### config.mk
export PLATFORM = ihp-sg13g2
export DESIGN_NAME = pipeline_hazard_ctrl_flat
export DESIGN_NICKNAME = d
export VERILOG_FILES = /design/src/rtl/pipeline_hazard_ctrl_pkg.sv /design/src/rtl/pipeline_hazard_ctrl_if.sv /design/src/rtl/pipeline_hazard_ctrl_hazard_detect.sv /design/src/rtl/pipeline_hazard_ctrl.sv /design/src/flat_wrapper.sv
export SDC_FILE = /design/constraint.sdc
export NUM_CORES = 1
export LEC_CHECK = 0
export ABC_CLOCK_PERIOD_IN_PS = 1800
export BUFFER_PORTS_ARGS = -buffer_cell sg13g2_buf_2
export CORE_AREA = 20 20 97 100
export DETAILED_ROUTE_END_ITERATION = 6
export DIE_AREA = 0 0 117 120
export PLACE_DENSITY = 0.8
export SLEW_MARGIN = 25
export SYNTH_ARGS = -nofsm -noshare
export SYNTH_HDL_FRONTEND = slang
export SYNTH_SLANG_ARGS = --single-unit
### constraint.sdc
create_clock -name clk -period 1.8 [get_ports clk]
set_clock_uncertainty 0.1 [all_clocks]
set_input_delay 0.18 -clock clk [delete_from_list [all_inputs] [get_ports clk]]
set_output_delay 0.18 -clock clk [all_outputs]
set_load 0.02 [all_outputs]
### src/rtl/pipeline_hazard_ctrl_pkg.sv
// Shared types and defaults for the pipeline stall/flush sequencer.
// The control bundle and the RUN-priority evaluation live here so every user agrees on them.
package pipeline_hazard_ctrl_pkg;

    localparam int unsigned DEF_REG_ADDR_W  = 3;
    localparam int unsigned DEF_MEM_TIMEOUT = 64;
    localparam int unsigned DEF_CNT_W       = 16;

    typedef enum logic [0:0] {
        StRun,
        StMemWait
    } state_e;

    typedef struct packed {
        logic pc_write;
        logic pr1_write;
        logic pr1_flush;
        logic pr2_write;
        logic pr2_flush;
        logic pr3_write;
        logic pr4_write;
    } hazard_ctl_t;

    localparam hazard_ctl_t CtlHold = '0;
    localparam hazard_ctl_t CtlRun  = '{
        pc_write:  1'b1,
        pr1_write: 1'b1,
        pr1_flush: 1'b0,
        pr2_write: 1'b1,
        pr2_flush: 1'b0,
        pr3_write: 1'b1,
        pr4_write: 1'b1
    };

    // Highest priority first: memory stall, taken branch, load-use bubble, free run.
    function automatic hazard_ctl_t run_eval(input logic mem_stall, input logic branch,
                                             input logic load_use);
        hazard_ctl_t ctl;
        ctl = CtlRun;
        if (mem_stall) begin
            ctl = CtlHold;
        end else if (branch) begin
            ctl.pr1_flush = 1'b1;
            ctl.pr2_flush = 1'b1;
        end else if (load_use) begin
            ctl.pc_write  = 1'b0;
            ctl.pr1_write = 1'b0;
            ctl.pr2_flush = 1'b1;
        end
        return ctl;
    endfunction

endpackage

### src/rtl/pipeline_hazard_ctrl_if.sv
// Hazard inputs from the pipeline stages and the enables/flushes sent back to them.
interface pipeline_hazard_ctrl_if
    import pipeline_hazard_ctrl_pkg::*;
#(
    parameter int unsigned REG_ADDR_W = DEF_REG_ADDR_W,
    parameter int unsigned CNT_W      = DEF_CNT_W
);
    logic [REG_ADDR_W-1:0] id_rs1;
    logic [REG_ADDR_W-1:0] id_rs2;
    logic                  id_use_rs1;
    logic                  id_use_rs2;
    logic                  ex_mem_read;
    logic [REG_ADDR_W-1:0] ex_rd;
    logic                  ex_branch_taken;
    logic                  mem_req;
    logic                  mem_ready;
    logic                  pc_write;
    logic                  pr1_write;
    logic                  pr1_flush;
    logic                  pr2_write;
    logic                  pr2_flush;
    logic                  pr3_write;
    logic                  pr4_write;
    logic [CNT_W-1:0]      stall_count;
    logic                  err_timeout;

    modport master (
        output id_rs1, id_rs2, id_use_rs1, id_use_rs2, ex_mem_read, ex_rd,
               ex_branch_taken, mem_req, mem_ready,
        input  pc_write, pr1_write, pr1_flush, pr2_write, pr2_flush, pr3_write, pr4_write,
               stall_count, err_timeout
    );

    modport slave (
        input  id_rs1, id_rs2, id_use_rs1, id_use_rs2, ex_mem_read, ex_rd,
               ex_branch_taken, mem_req, mem_ready,
        output pc_write, pr1_write, pr1_flush, pr2_write, pr2_flush, pr3_write, pr4_write,
               stall_count, err_timeout
    );
endinterface

### src/rtl/pipeline_hazard_ctrl_hazard_detect.sv
// Combinational load-use comparator; x0 is hardwired zero so it never creates a hazard.
module pipeline_hazard_ctrl_hazard_detect
    import pipeline_hazard_ctrl_pkg::*;
#(
    parameter int unsigned REG_ADDR_W = DEF_REG_ADDR_W
) (
    input  logic [REG_ADDR_W-1:0] id_rs1,
    input  logic [REG_ADDR_W-1:0] id_rs2,
    input  logic                  id_use_rs1,
    input  logic                  id_use_rs2,
    input  logic                  ex_mem_read,
    input  logic [REG_ADDR_W-1:0] ex_rd,
    output logic                  load_use
);
    logic rs1_hit;
    logic rs2_hit;

    assign rs1_hit  = id_use_rs1 && (id_rs1 == ex_rd);
    assign rs2_hit  = id_use_rs2 && (id_rs2 == ex_rd);
    assign load_use = ex_mem_read && (ex_rd != '0) && (rs1_hit || rs2_hit);
endmodule

### src/rtl/pipeline_hazard_ctrl.sv
// Stall/flush sequencer for the 5-stage pipeline: load-use bubbles, branch squash,
// data-memory waits with a remembered branch flush, stall counter and timeout flag.
module pipeline_hazard_ctrl
    import pipeline_hazard_ctrl_pkg::*;
#(
    parameter int unsigned REG_ADDR_W  = DEF_REG_ADDR_W,
    parameter int unsigned MEM_TIMEOUT = DEF_MEM_TIMEOUT,
    parameter int unsigned CNT_W       = DEF_CNT_W
) (
    input logic                  clk,
    input logic                  rst,
    pipeline_hazard_ctrl_if.slave bus
);
    localparam int unsigned WaitW = $clog2(MEM_TIMEOUT) + 1;
    localparam logic [WaitW-1:0] WaitLast = WaitW'(MEM_TIMEOUT - 1);

    state_e           state_q, state_d;
    logic [WaitW-1:0] wait_cnt_q, wait_cnt_d;
    logic [CNT_W-1:0] stall_cnt_q, stall_cnt_d;
    logic             pend_flush_q, pend_flush_d;
    logic             err_q, err_d;
    logic             load_use;
    logic             mem_stall;
    hazard_ctl_t      ctl;

    pipeline_hazard_ctrl_hazard_detect #(
        .REG_ADDR_W(REG_ADDR_W)
    ) u_hazard_detect (
        .id_rs1     (bus.id_rs1),
        .id_rs2     (bus.id_rs2),
        .id_use_rs1 (bus.id_use_rs1),
        .id_use_rs2 (bus.id_use_rs2),
        .ex_mem_read(bus.ex_mem_read),
        .ex_rd      (bus.ex_rd),
        .load_use   (load_use)
    );

    assign mem_stall = bus.mem_req && !bus.mem_ready;

    always_comb begin
        state_d      = state_q;
        wait_cnt_d   = wait_cnt_q;
        stall_cnt_d  = stall_cnt_q;
        pend_flush_d = pend_flush_q;
        err_d        = err_q;
        ctl          = CtlHold;
        if (!rst) begin
            unique case (state_q)
                StRun: begin
                    ctl = run_eval(mem_stall, bus.ex_branch_taken, load_use);
                    if (mem_stall) begin
                        state_d      = StMemWait;
                        pend_flush_d = bus.ex_branch_taken;
                    end
                end
                StMemWait: begin
                    if (mem_stall) begin
                        if (wait_cnt_q == WaitLast) begin
                            err_d = 1'b1;
                        end else begin
                            wait_cnt_d = wait_cnt_q + WaitW'(1);
                        end
                    end else begin
                        // Resume: the frozen EX branch is replayed through the pending flag.
                        ctl          = run_eval(1'b0, bus.ex_branch_taken || pend_flush_q,
                                                load_use);
                        state_d      = StRun;
                        pend_flush_d = 1'b0;
                        wait_cnt_d   = '0;
                    end
                end
                default: state_d = StRun;
            endcase
            // Load-use also drops pc_write, so this covers both counted stall kinds.
            if (!ctl.pc_write && (stall_cnt_q != '1)) begin
                stall_cnt_d = stall_cnt_q + CNT_W'(1);
            end
        end
    end

    always_ff @(posedge clk) begin
        if (rst) begin
            state_q      <= StRun;
            wait_cnt_q   <= '0;
            stall_cnt_q  <= '0;
            pend_flush_q <= 1'b0;
            err_q        <= 1'b0;
        end else begin
            state_q      <= state_d;
            wait_cnt_q   <= wait_cnt_d;
            stall_cnt_q  <= stall_cnt_d;
            pend_flush_q <= pend_flush_d;
            err_q        <= err_d;
        end
    end

    assign bus.pc_write    = ctl.pc_write;
    assign bus.pr1_write   = ctl.pr1_write;
    assign bus.pr1_flush   = ctl.pr1_flush;
    assign bus.pr2_write   = ctl.pr2_write;
    assign bus.pr2_flush   = ctl.pr2_flush;
    assign bus.pr3_write   = ctl.pr3_write;
    assign bus.pr4_write   = ctl.pr4_write;
    assign bus.stall_count = stall_cnt_q;
    assign bus.err_timeout = err_q;
endmodule

### src/flat_wrapper.sv
// flat-port wrapper written by rule: the top's interface ports become plain ports
module pipeline_hazard_ctrl_flat import pipeline_hazard_ctrl_pkg::*;
#(
    parameter int unsigned REG_ADDR_W  = DEF_REG_ADDR_W,
    parameter int unsigned MEM_TIMEOUT = DEF_MEM_TIMEOUT,
    parameter int unsigned CNT_W       = DEF_CNT_W
)
  (clk, rst, bus_id_rs1, bus_id_rs2, bus_id_use_rs1, bus_id_use_rs2, bus_ex_mem_read, bus_ex_rd, bus_ex_branch_taken, bus_mem_req, bus_mem_ready, bus_pc_write, bus_pr1_write, bus_pr1_flush, bus_pr2_write, bus_pr2_flush, bus_pr3_write, bus_pr4_write, bus_stall_count, bus_err_timeout);
  pipeline_hazard_ctrl_if #(.REG_ADDR_W(REG_ADDR_W), .CNT_W(CNT_W)) bus_i ();
  input logic clk;
  input logic rst;
  input wire logic [$bits(bus_i.id_rs1)-1:0] bus_id_rs1;
  input wire logic [$bits(bus_i.id_rs2)-1:0] bus_id_rs2;
  input wire logic [$bits(bus_i.id_use_rs1)-1:0] bus_id_use_rs1;
  input wire logic [$bits(bus_i.id_use_rs2)-1:0] bus_id_use_rs2;
  input wire logic [$bits(bus_i.ex_mem_read)-1:0] bus_ex_mem_read;
  input wire logic [$bits(bus_i.ex_rd)-1:0] bus_ex_rd;
  input wire logic [$bits(bus_i.ex_branch_taken)-1:0] bus_ex_branch_taken;
  input wire logic [$bits(bus_i.mem_req)-1:0] bus_mem_req;
  input wire logic [$bits(bus_i.mem_ready)-1:0] bus_mem_ready;
  output wire logic [$bits(bus_i.pc_write)-1:0] bus_pc_write;
  output wire logic [$bits(bus_i.pr1_write)-1:0] bus_pr1_write;
  output wire logic [$bits(bus_i.pr1_flush)-1:0] bus_pr1_flush;
  output wire logic [$bits(bus_i.pr2_write)-1:0] bus_pr2_write;
  output wire logic [$bits(bus_i.pr2_flush)-1:0] bus_pr2_flush;
  output wire logic [$bits(bus_i.pr3_write)-1:0] bus_pr3_write;
  output wire logic [$bits(bus_i.pr4_write)-1:0] bus_pr4_write;
  output wire logic [$bits(bus_i.stall_count)-1:0] bus_stall_count;
  output wire logic [$bits(bus_i.err_timeout)-1:0] bus_err_timeout;
  assign bus_i.id_rs1 = bus_id_rs1;
  assign bus_i.id_rs2 = bus_id_rs2;
  assign bus_i.id_use_rs1 = bus_id_use_rs1;
  assign bus_i.id_use_rs2 = bus_id_use_rs2;
  assign bus_i.ex_mem_read = bus_ex_mem_read;
  assign bus_i.ex_rd = bus_ex_rd;
  assign bus_i.ex_branch_taken = bus_ex_branch_taken;
  assign bus_i.mem_req = bus_mem_req;
  assign bus_i.mem_ready = bus_mem_ready;
  assign bus_pc_write = bus_i.pc_write;
  assign bus_pr1_write = bus_i.pr1_write;
  assign bus_pr1_flush = bus_i.pr1_flush;
  assign bus_pr2_write = bus_i.pr2_write;
  assign bus_pr2_flush = bus_i.pr2_flush;
  assign bus_pr3_write = bus_i.pr3_write;
  assign bus_pr4_write = bus_i.pr4_write;
  assign bus_stall_count = bus_i.stall_count;
  assign bus_err_timeout = bus_i.err_timeout;
  pipeline_hazard_ctrl #(.REG_ADDR_W(REG_ADDR_W), .MEM_TIMEOUT(MEM_TIMEOUT), .CNT_W(CNT_W)) u_core (.clk(clk), .rst(rst), .bus(bus_i));
endmodule
# == Word level (Yosys, flattened, before mapping) ==
# Cells that the tools add are included.
# op_classes
n_mux,22
n_eq_ne,7
reduce_logical,14
addsub,2
bitwise,1
# ops
operator,n
$mux 7,5
$add 16x1->16 const B,1
$ne 16x16->1 const B,1
$pmux 7 s2,1
$mux 1,10
$mux 2,4
$add 7x1->7 const B,1
$eq 7x6->1 const B,1
$eq 3x3->1,2
$logic_and 1x1->1,6
$ne 2x2->1 const B,2
$reduce_and 2->1,2
$mux 3,1
$reduce_and 3->1,1
$reduce_bool 3->1,1
$logic_not 1->1,2
$logic_or 1x1->1,2
$ne 2x1->1 const B,1
$pmux 1 s2,1
$not 1->1,1
# totals
elab_cells,51
register_bits,26
out_inout_bits,24

# == Longest topological paths before layout ==
# Gate-level depths: netlist of run 1.
# depth
depth_word,11
ltp_mapped,7
mapped_depth_nobuf,5

# == Hierarchy ==
# From an unflattened synthesis of run 1, not the netlist that was laid out.
# unflattened
hier_cells,170
hier_area_um2,2690.7
# modules_own_cells
mod,seq_area_each_um2,n_inst,area_per_inst_um2,cells_each
pipeline_hazard_ctrl,1273.7,1,2554.6,159
pipeline_hazard_ctrl_hazard_detect,0.0,1,136.1,11

# == Least setup slack after synthesis of run 1 ==
# Ideal clock, no wire load.
# synth_timing
kind,register -> register
from,"register u_core.stall_cnt_q[9], in the netlist u_core.bus.stall_count[9]"
to,"register u_core.stall_cnt_q[2], in the netlist u_core.bus.stall_count[2]"
required_ns,1.578
setup_slack_ns,0.482
arrival_ns,1.096
setup_ns,0.122
synth_period_minus_slack_ns,1.318
path_stages_with_launch,8
path_cell_list,dfrbpq_1 > and3_1 > buf_4 > and4_1 > buf_8 > a22oi_1 > nand4_1 > mux2_1
# synth_between
elab_chain_len,2
# synth_rtl
element,line_no,text
from (decl),pipeline_hazard_ctrl.sv:19,"logic [CNT_W-1:0] stall_cnt_q, stall_cnt_d;"
from (signal assigned),pipeline_hazard_ctrl.sv:91,stall_cnt_q <= stall_cnt_d;
$ne 16x16->1,pipeline_hazard_ctrl.sv:75,if (!ctl.pc_write && (stall_cnt_q != '1)) begin
$logic_and 1x1->1,pipeline_hazard_ctrl.sv:75,
# No other way between the ends.
# A chain may end at the register's enable or synchronous reset.

# == Final worst setup path of run 1 ==
# layout_timing
from,register u_core.state_q
to,output bus_pc_write
# layout_between
elab_chain_len,4
# layout_rtl
element,line_no,text
from (decl),pipeline_hazard_ctrl.sv:17,"state_e state_q, state_d;"
from (signal assigned),pipeline_hazard_ctrl.sv:83,state_q <= StRun;
from (signal assigned),pipeline_hazard_ctrl.sv:89,state_q <= state_d;
$not 1->1,pipeline_hazard_ctrl.sv:48,unique case (state_q)
$pmux 7 s2 (*),pipeline_hazard_ctrl.sv:48,
$mux 7 (*) (2 in a row),pipeline_hazard_ctrl.sv:47,if (!rst) begin
to (decl),flat_wrapper.sv:21,output wire logic [$bits(bus_i.pc_write)-1:0] bus_pc_write;
# Mark *: on every way between the ends. The rest lies on a longest branch, timed or not. The select of a mux whose other input is x is not followed.

==> metrics.txt, run 1 <==
switching share of total power 17.66%; total global-route track usage 6.020%; Synth Instances 211; clock root buffer buf_4; Top delay family on crit path compound AO/OA/AOI/OAI gates; number of tap instances 0; Die Y 120 um; sw power 202.1 uW; most frequent CP cell a21oi_2; ant diodes 0; total congestion overflow 0; logic gate share of total power 10.2%; antenna viol nets, final 0; GP Congestion 0.4831; critical path capture point type primary output; max-fanout violation count 0; worst setup margin 0.3104 ns; hold bufs inserted after CTS 0; Syn Area/Cell 15.16 um^2; Initial Utilization 55.09%; largest net degree at the start of global routing 9; DRC errors left 0; first-pass GRT wire length 9576 um; hold path depth 4; final setup violation count 0; cell area after synthesis 3199 um^2; WL Metal3 2244 um; clock sinks 26; CTS buffer count 5; static leakage 143.8 nW; crit path kind register to primary output; Gates resized, CTS repair 0; Buffers on Ports 40; fin cells 278; IO Pins 41; ranking of synthesized cells by area dfrbpq_1 (40%), a21oi_1 (5.1%), nand3_1 (4.8%); FF+latch count, synth 26; antenna violations before repair 0; routed via count 1561; Yosys cell types 33; TNS Setup 0 ns; clock share of power 20.0%; CP max stage cell nand3_1; worst-skew pair later-pin latency 0.20 ns; critical path peak fanout 7; critical path depth in cells 5; fmax 671.3 MHz; initial DRC count 95; maxcap violations 0; worst slack at placement 0.3216 ns; post-placement cell count 271; Slew headroom 86.52%; CP arrival 1.21 ns; row count 20; cell-internal power 942.6 uW; Pre-antenna DRT Iters 4; Synth top area share 39.82%; Worst-Margin Slew 0.3380 ns; die width 117 um; final WL 5914 um; crit path time final 1.490 ns; type of the worst min-delay path input port to register; share of cells above drive strength 1 17.27%; RSZ-0062 raised after global routing no; CP required 1.52 ns; WL Metal4 145 um; max incr delay on CP 0.26 ns; status finished, final reports clean; mean number of vias per cell 5.615; Nets 295; die area 14040 um^2; Reg clk slew, reported paths 0.05 ns; Power per Cell Area 311.6 nW/um^2; fin. max-slew vios 0; Fin. Hold Viols 0; Post CTS Setup Buffer Count 0; commonest non-fill, non-tap cell in the layout buf_2; clk buf depth 2; Flop pwr share 69.8%; R2R depth 6; synthesis-to-finish area growth 14.86%; register area 1274 um^2; vias in the first global route 1553; Worst Hold Slack 0.1772 ns; H-tree depth 2; Synth area leader dfrbpq_1; most frequent cells in the layout buf_2 (40), dfrbpq_1 (26), tiehi (26), inv_1 (19), a21oi_1 (18); sequential area share after synthesis 39.82%; DPL Wire Length 4857 um; Final Cycle Share 82.76%; yosys warns 1; CP Launch Type register; Fillers 326; VDD IR max 5.905 mV; Buf/Inv on CP 1; Core Area 5806 um^2; area of the multi-input gates 1586 um^2; wl on Metal2 3524 um; Routed WL per cell 21.27 um; CTS tree done; worst-path cell chain a21oi_2 -> nand3_1 -> a21oi_2 -> nor2_1 -> buf_2
per-layer routing:
layer   vias up  share of wire (%)  GRT usage [%]
Metal1      873                  -              -
Metal2      657                 60          17.12
Metal3       31                 38          8.268
Metal4        0                2.5              0
Metal5        -                  0              0
Yosys cell counts (all sizes together):
cell type,instances
nand4,7
buf,17
a21o,7
tiehi,1
nor4,5
o21ai,4
inv,17
and3,4
nand2,9
xor2,1
nand2b,7
nand3,17
and2,2
nor2,17
or2,1
or4,1
and4,6
a221oi,8
a22oi,2
mux2,4
nand3b,1
nor2b,8
dfrbpq,26
xnor2,9
a21oi,20
or3,4
nor3,6
layout make-up:
type | instances | area share (%)
timing repair buffer | 52 | 12.25
multi-input combinational | 150 | 43.16
clock inverter | 2 | 0.2963
clock buffer | 5 | 1.975
sequential | 26 | 34.67
inverter | 17 | 2.519
tie | 26 | 5.136
flip-flops by register name, indices dropped and copies added (netlist names):
signal / cells
u_core.state_q: 1
u_core.pend_flush_q: 1
u_core.bus.stall_count: 16
u_core.bus.err_timeout: 1
u_core.wait_cnt_q: 7
final timing paths:
| check | from | to | slack (ns) |
|---|---|---|---|
| min reg2reg | u_core.bus.err_timeout$_SDFFE_PP0P_ | u_core.bus.err_timeout$_SDFFE_PP0P_ | 0.21 |
| min | bus_ex_branch_taken | u_core.pend_flush_q$_SDFFE_PP0P_ | 0.18 |
| max | u_core.state_q$_SDFF_PP0_ | bus_pc_write | 0.31 |
| max reg2reg | u_core.bus.stall_count[2]$_SDFFE_PP0P_ | u_core.bus.stall_count[5]$_SDFFE_PP0P_ | 0.33 |
power groups by stage:
stage | sequential [mW] | combinational (mW) | clock (mW)
detailed placement | 0.810 | 0.116 | 0
floorplan | 0.814 | 0.0768 | 0
finish | 0.799 | 0.117 | 0.229
global route | 0.799 | 0.131 | 0.259
global placement | 0.809 | 0.114 | 0
CTS | 0.798 | 0.117 | 0.240
logic make-up after synthesis:
logic type / Yosys count / share of synthesized area, %
flip-flops: 26 / 39.82
AND/OR/NAND/NOR: 95 / 28.53
multiplexers: 4 / 2.269
AO/OA/AOI/OAI: 41 / 14.24
XOR/XNOR: 10 / 4.538
other: 1 / 0.2269
buffers and inverters: 34 / 10.38
stage by stage:
step / power, mW / util, % / cell area (um^2)
CTS: 1.155 / 63.28 / 3674
finish: 1.145 / 63.28 / 3674
global placement: 0.9233 / 61.84 / 3591
global route: 1.188 / 63.28 / 3674
floorplan: 0.8904 / - / 3380
detailed placement: 0.9260 / 61.84 / 3591
worst register-to-register path, stage by stage (launching register included):
cell and delay, ns:
dfrbpq_1 0.23, and4_1 0.26, and3_1 0.22, buf_1 0.15, a22oi_1 0.13, nand4_1 0.10
mux2_1 0.17
(Power assumes the default switching activity.)
==> run 2: changes to the inputs <==
Settings changed: ABC_CLOCK_PERIOD_IN_PS 1800 to 1300, CORE_AREA 20 20 97 100 to 20 20 101 104, DIE_AREA 0 0 117 120 to 0 0 121 124, PLACE_DENSITY 0.8 to 0.76.
Clock period 1.8 ns to 1.3 ns, I/O delays scaled along.
==> metrics.txt, run 2 (synthesis results as in run 1) <==
wl on Metal2 3881 um (was 3524 um); CP Launch Type register (unchanged); Core Area 6401 um^2 (was 5806 um^2); total global-route track usage 5.966% (was 6.020%); Fin. Hold Viols 0 (unchanged); max-fanout violation count 0 (unchanged); IO Pins 41 (unchanged); clock share of power 19.8% (was 20.0%); final setup violation count 0 (unchanged); largest net degree at the start of global routing 9 (unchanged); max incr delay on CP 0.20 ns (was 0.26 ns); CP Launch Point u_core.pend_flush_q$_SDFFE_PP0P_ (was u_core.state_q$_SDFF_PP0_); worst setup margin 0.03968 ns (was 0.3104 ns); CTS tree done (unchanged); CP max stage cell dfrbpq_2 (was nand3_1); routed via count 1737 (was 1561); synthesis-to-finish area growth 24.45% (was 14.86%); TNS Setup 0 ns (unchanged); hold path depth 4 (unchanged); critical path peak fanout 4 (was 7); worst slack at placement 0.01922 ns (was 0.3216 ns); CP required 1.28 ns (was 1.52 ns); Flop pwr share 68.5% (was 69.8%); hold bufs inserted after CTS 0 (unchanged); Top delay family on crit path compound AO/OA/AOI/OAI gates (unchanged); initial DRC count 135 (was 95); Worst-Margin Slew 0.3018 ns (was 0.3380 ns); critical path depth in cells 6 (was 5); status finished, final reports clean (unchanged); Placed Area 3810 um^2 (was 3591 um^2); Final Cycle Share 96.95%; total congestion overflow 0 (unchanged); post-layout util 62.19% (was 63.28%); die area 15000 um^2 (was 14040 um^2); logic gate share of total power 11.7% (was 10.2%); most frequent cells in the layout buf_2 (46), buf_1 (40), tiehi (26), dfrbpq_1 (21), inv_1 (19) (was buf_2 (40), dfrbpq_1 (26), tiehi (26), inv_1 (19), a21oi_1 (18)); mean number of vias per cell 5.532 (was 5.615); fin. max-slew vios 0 (unchanged); H-tree depth 2 (unchanged); worst-path cell chain a21oi_2 -> nand3_1 -> buf_2 -> a221oi_1 -> and3_1 -> mux2_1 (was a21oi_2 -> nand3_1 -> a21oi_2 -> nor2_1 -> buf_2); row count 21 (was 20); static leakage 164.3 nW (was 143.8 nW); RR Startpoint u_core.pend_flush_q$_SDFFE_PP0P_ (was u_core.bus.stall_count[2]$_SDFFE_PP0P_); fin cells 314 (was 278); critical path capture point type register (was primary output); cell-internal power 1.321 mW (was 942.6 uW); fmax 793.5 MHz; Initial Utilization 49.97% (was 55.09%); Slew headroom 87.96% (was 86.52%); Reg clk slew, reported paths 0.05 ns (about the same); WL Metal4 193 um (was 145 um); number of tap instances 0 (unchanged); Hold Startpoint bus_ex_branch_taken (unchanged); CTS buffer count 5 (unchanged); RSZ-0062 raised after global routing yes (was no); post-placement cell count 300 (was 271); Routed WL per cell 20.75 um (was 21.27 um); first-pass GRT wire length 10110 um (was 9576 um); Buffers on Ports 40 (unchanged); antenna viol nets, final 0 (unchanged); maxcap violations 0 (unchanged); vias in the first global route 1695 (was 1553); final WL 6516 um (was 5914 um); type of the worst min-delay path input port to register (unchanged); commonest non-fill, non-tap cell in the layout buf_2 (unchanged); crit path time final 1.260 ns; WL Metal3 2441 um (was 2244 um); ant diodes 0 (unchanged); antenna violations before repair 0 (unchanged); clock root buffer buf_4 (unchanged); Worst Hold Slack 0.1211 ns (was 0.1772 ns); clk buf depth 2 (unchanged); switching share of total power 17.94% (was 17.66%); max reg flops 16 (unchanged); GP Congestion 0.4874 (was 0.4831); VDD IR max 3.338 mV (was 5.905 mV); sw power 288.8 uW (was 202.1 uW); DRC errors left 0 (unchanged); clock sinks 26 (unchanged); Nets 331 (was 295); die width 121 um (was 117 um); CP arrival 1.24 ns (was 1.21 ns); worst-skew pair later-pin latency 0.19 ns (was 0.20 ns); Pre-antenna DRT Iters 4 (unchanged); DPL Wire Length 5267 um (was 4857 um); crit path kind register to register (was register to primary output); R2R depth 6 (unchanged); share of cells above drive strength 1 20.06% (was 17.27%); Final Instance Area 3981 um^2 (was 3674 um^2); Power per Cell Area 404.5 nW/um^2 (was 311.6 nW/um^2); Buf/Inv on CP 1 (unchanged); Tot Pwr 1.610 mW (was 1.145 mW); Die Y 124 um (was 120 um)
[run 2: cell types whose count changed in the layout (fill, tap and decap cells not counted), sizes merged]
cell	before	now
buf	57	93
[run 2: per-layer routing]
| metal | vias up | share of wire, % | global-route usage (%) |
|---|---|---|---|
| Metal1 | 945 | - | - |
| Metal2 | 748 | 60 | 16.65 |
| Metal3 | 44 | 37 | 8.122 |
| Metal4 | 0 | 3.0 | 0 |
| Metal5 | - | 0 | 0 |
[run 2: area by class of cell]
type                    instances  area [um^2]
clock buffers                   5        72.58
fillers                       360         2420
inverters                      17        92.53
flip-flops and latches         26         1283
multi-input cells             150         1588
repair buffers                 88        745.7
clock inverters                 2        10.89
tie cells                      26        188.7
[run 2: power by group through the flow]
stage | Combinational, mW | Sequential (mW) | Clock [mW]
global placement | 0.176 | 1.12 | 0
finish | 0.188 | 1.10 | 0.320
global route | 0.210 | 1.10 | 0.362
CTS | 0.182 | 1.10 | 0.331
floorplan | 0.106 | 1.13 | 0
detailed placement | 0.180 | 1.12 | 0
[run 2: tightest hold or removal path: cells and delay by family]
kind | cells | cell delay (ns)
simple gates | 2 | 0.11
buf+inv | 1 | 0.07
compound gates | 1 | 0.08
[run 2: timing repair]
action	in CTS	in global routing
gates cloned	0	0
pin swaps	1	14
gates resized for setup	0	8
setup buffers	1	6
setup endpoints to repair	2	15
[run 2: path summary, 6_finish.rpt]
check	endpoint	slack, ns
setup / recovery	u_core.bus.stall_count[7]$_SDFFE_PP0P_	0.04
hold / removal	u_core.pend_flush_q$_SDFFE_PP0P_	0.12
setup reg to reg	u_core.bus.stall_count[7]$_SDFFE_PP0P_	0.04
hold reg to reg	u_core.bus.err_timeout$_SDFFE_PP0P_	0.20
==> run 3: changes to the inputs <==
Settings changed: ABC_CLOCK_PERIOD_IN_PS 1300 to 1600, CORE_AREA 20 20 101 104 to 20 20 95 98, DIE_AREA 0 0 121 124 to 0 0 115 118, PLACE_DENSITY 0.76 to 0.84.
Clock period 1.3 ns to 1.6 ns, I/O delays scaled along.
==> metrics.txt, run 3 (synthesis results as in run 1) <==
status finished, final reports clean (unchanged); worst-path cell chain and3_1 -> and4_1 -> buf_1 -> nor3_1 -> a221oi_1 -> nand3_1 (was a21oi_2 -> nand3_1 -> buf_2 -> a221oi_1 -> and3_1 -> mux2_1); synthesis-to-finish area growth 16.22% (was 24.45%); CP required 1.57 ns (was 1.28 ns); most frequent cells in the layout buf_2 (40), dfrbpq_1 (26), tiehi (26), inv_1 (19) (was buf_2 (46), buf_1 (40), tiehi (26), dfrbpq_1 (21), inv_1 (19)); final setup violation count 0 (unchanged); max incr delay on CP 0.27 ns (was 0.20 ns); VDD IR max 3.992 mV (was 3.338 mV); routed via count 1652 (was 1737); Power per Cell Area 347.5 nW/um^2 (was 404.5 nW/um^2); TNS Setup 0 ns (unchanged); clock root buffer buf_4 (unchanged); final WL 6140 um (was 6516 um); Reg clk slew, reported paths 0.05 ns (about the same); area of the multi-input gates 1586 um^2 (was 1588 um^2); critical path peak fanout 7 (was 4); wl on Metal2 3343 um (was 3881 um); critical path capture point type register (unchanged); Slew headroom 87.78% (was 87.96%); max-fanout violation count 0 (unchanged); CTS buffer count 5 (unchanged); share of cells above drive strength 1 16.90% (was 20.06%); row count 19 (was 21); CTS tree done (unchanged); fmax 690.2 MHz (was 793.5 MHz); Worst-Margin Slew 0.3064 ns (was 0.3018 ns); H-tree depth 2 (unchanged); mean number of vias per cell 5.817 (was 5.532); DRC errors left 0 (unchanged); die area 13570 um^2 (was 15000 um^2); post-layout util 69.58% (was 62.19%); vias in the first global route 1691 (was 1695); initial DRC count 84 (was 135); RSZ-0062 raised after global routing no (was yes); WL Metal3 2662 um (was 2441 um); Gates resized, CTS repair 0 (unchanged); Fillers 308 (was 360); Core Area 5343 um^2 (was 6401 um^2); commonest non-fill, non-tap cell in the layout buf_2 (unchanged); fin. max-slew vios 0 (unchanged); CP max stage cell and4_1 (was dfrbpq_2); Pre-antenna DRT Iters 4 (unchanged); IO Pins 41 (unchanged); CP arrival 1.42 ns (was 1.24 ns); CP Launch Type register (unchanged); maxcap violations 0 (unchanged); Nets 301 (was 331); total global-route track usage 6.659% (was 5.966%); GP Congestion 0.5885 (was 0.4874); crit path kind register to register (unchanged); Initial Utilization 59.86% (was 49.97%); Placed Area 3605 um^2 (was 3810 um^2); Final Cycle Share 90.56% (was 96.95%); Die Y 118 um (was 124 um); DPL Wire Length 5067 um (was 5267 um); die width 115 um (was 121 um); Fin. Hold Viols 0 (unchanged); register area 1274 um^2 (was 1283 um^2); total congestion overflow 0 (unchanged); worst-skew pair later-pin latency 0.20 ns (was 0.19 ns); clk buf depth 2 (unchanged); first-pass GRT wire length 10080 um (was 10110 um); crit path time final 1.449 ns (was 1.260 ns); max reg flops 16 (unchanged); WL Metal4 135 um (was 193 um); ant diodes 0 (unchanged); number of tap instances 0 (unchanged); antenna viol nets, final 0 (unchanged); clock sinks 26 (unchanged); Buffers on Ports 40 (unchanged); Final Instance Area 3718 um^2 (was 3981 um^2); post-placement cell count 273 (was 300); antenna violations before repair 0 (unchanged); Routed WL per cell 21.62 um (was 20.75 um); fin cells 284 (was 314); static leakage 108.9 nW (was 164.3 nW); largest net degree at the start of global routing 9 (unchanged); DR top layer Metal4 (unchanged); type of the worst min-delay path input port to register (unchanged)
-- run 3: cell types whose count changed in the layout (fill, tap and decap cells not counted), sizes merged --
cell	before	now
buf	93	63
-- run 3: layout make-up --
cell class | instances | area share [%]
Multi-Input combinational cell | 150 | 42.65
Timing Repair Buffer | 58 | 13.27
Clock inverter | 2 | 0.2928
Inverter | 17 | 2.489
Clock buffer | 5 | 1.952
Sequential cell | 26 | 34.26
Tie cell | 26 | 5.076
-- run 3: power by group --
part | switching, mW | total (mW) | internal, mW
logic | 0.0827 | 0.135 | 0.0523
registers | 0.00843 | 0.899 | 0.890
clock network | 0.139 | 0.258 | 0.119
total | 0.230 | 1.29 | 1.06
-- run 3: timing repair --
| action | in CTS | in global routing |
|---|---|---|
| hold buffers | 0 | 0 |
| setup endpoints to repair | 0 | 2 |
| setup buffers | 0 | 4 |
-- run 3: layer usage --
metal	track usage (%)	vias to the layer above
Metal5	0	-
Metal4	0	0
Metal3	10.60	42
Metal2	16.60	726
Metal1	-	884
-- run 3: worst paths after layout --
check                                          from                                       to  slack, ns  cells past startpoint
min                             bus_ex_branch_taken         u_core.pend_flush_q$_SDFFE_PP0P_       0.15                      4
max reg2reg  u_core.bus.stall_count[9]$_SDFFE_PP0P_  u_core.bus.stall_count[11]$_SDFFE_PP0P_       0.15                      6
min reg2reg     u_core.bus.err_timeout$_SDFFE_PP0P_      u_core.bus.err_timeout$_SDFFE_PP0P_       0.19                      2
max          u_core.bus.stall_count[9]$_SDFFE_PP0P_  u_core.bus.stall_count[11]$_SDFFE_PP0P_       0.15                      6
-- run 3: metrics by stage --
stage	hold WS, ns	setup WS, ns	power [mW]
2_1_floorplan	0.1696	0.2822	1.002
3_3_place_gp	0.1795	0.2109	1.038
3_5_place_dp	0.1868	0.1782	1.042
4_1_cts	0.1415	0.09776	1.298
5_1_grt	0.1597	0.04958	1.343
6_report	0.1516	0.1511	1.292
-- run 3: worst max-delay path: cells and delay by family (launching register included) --
family,cells,cell delay [ns]
AND/OR/NAND/NOR,4,0.65
flip-flops,1,0.26
AO/OA/AOI/OAI,1,0.16
buffers and inverters,1,0.15
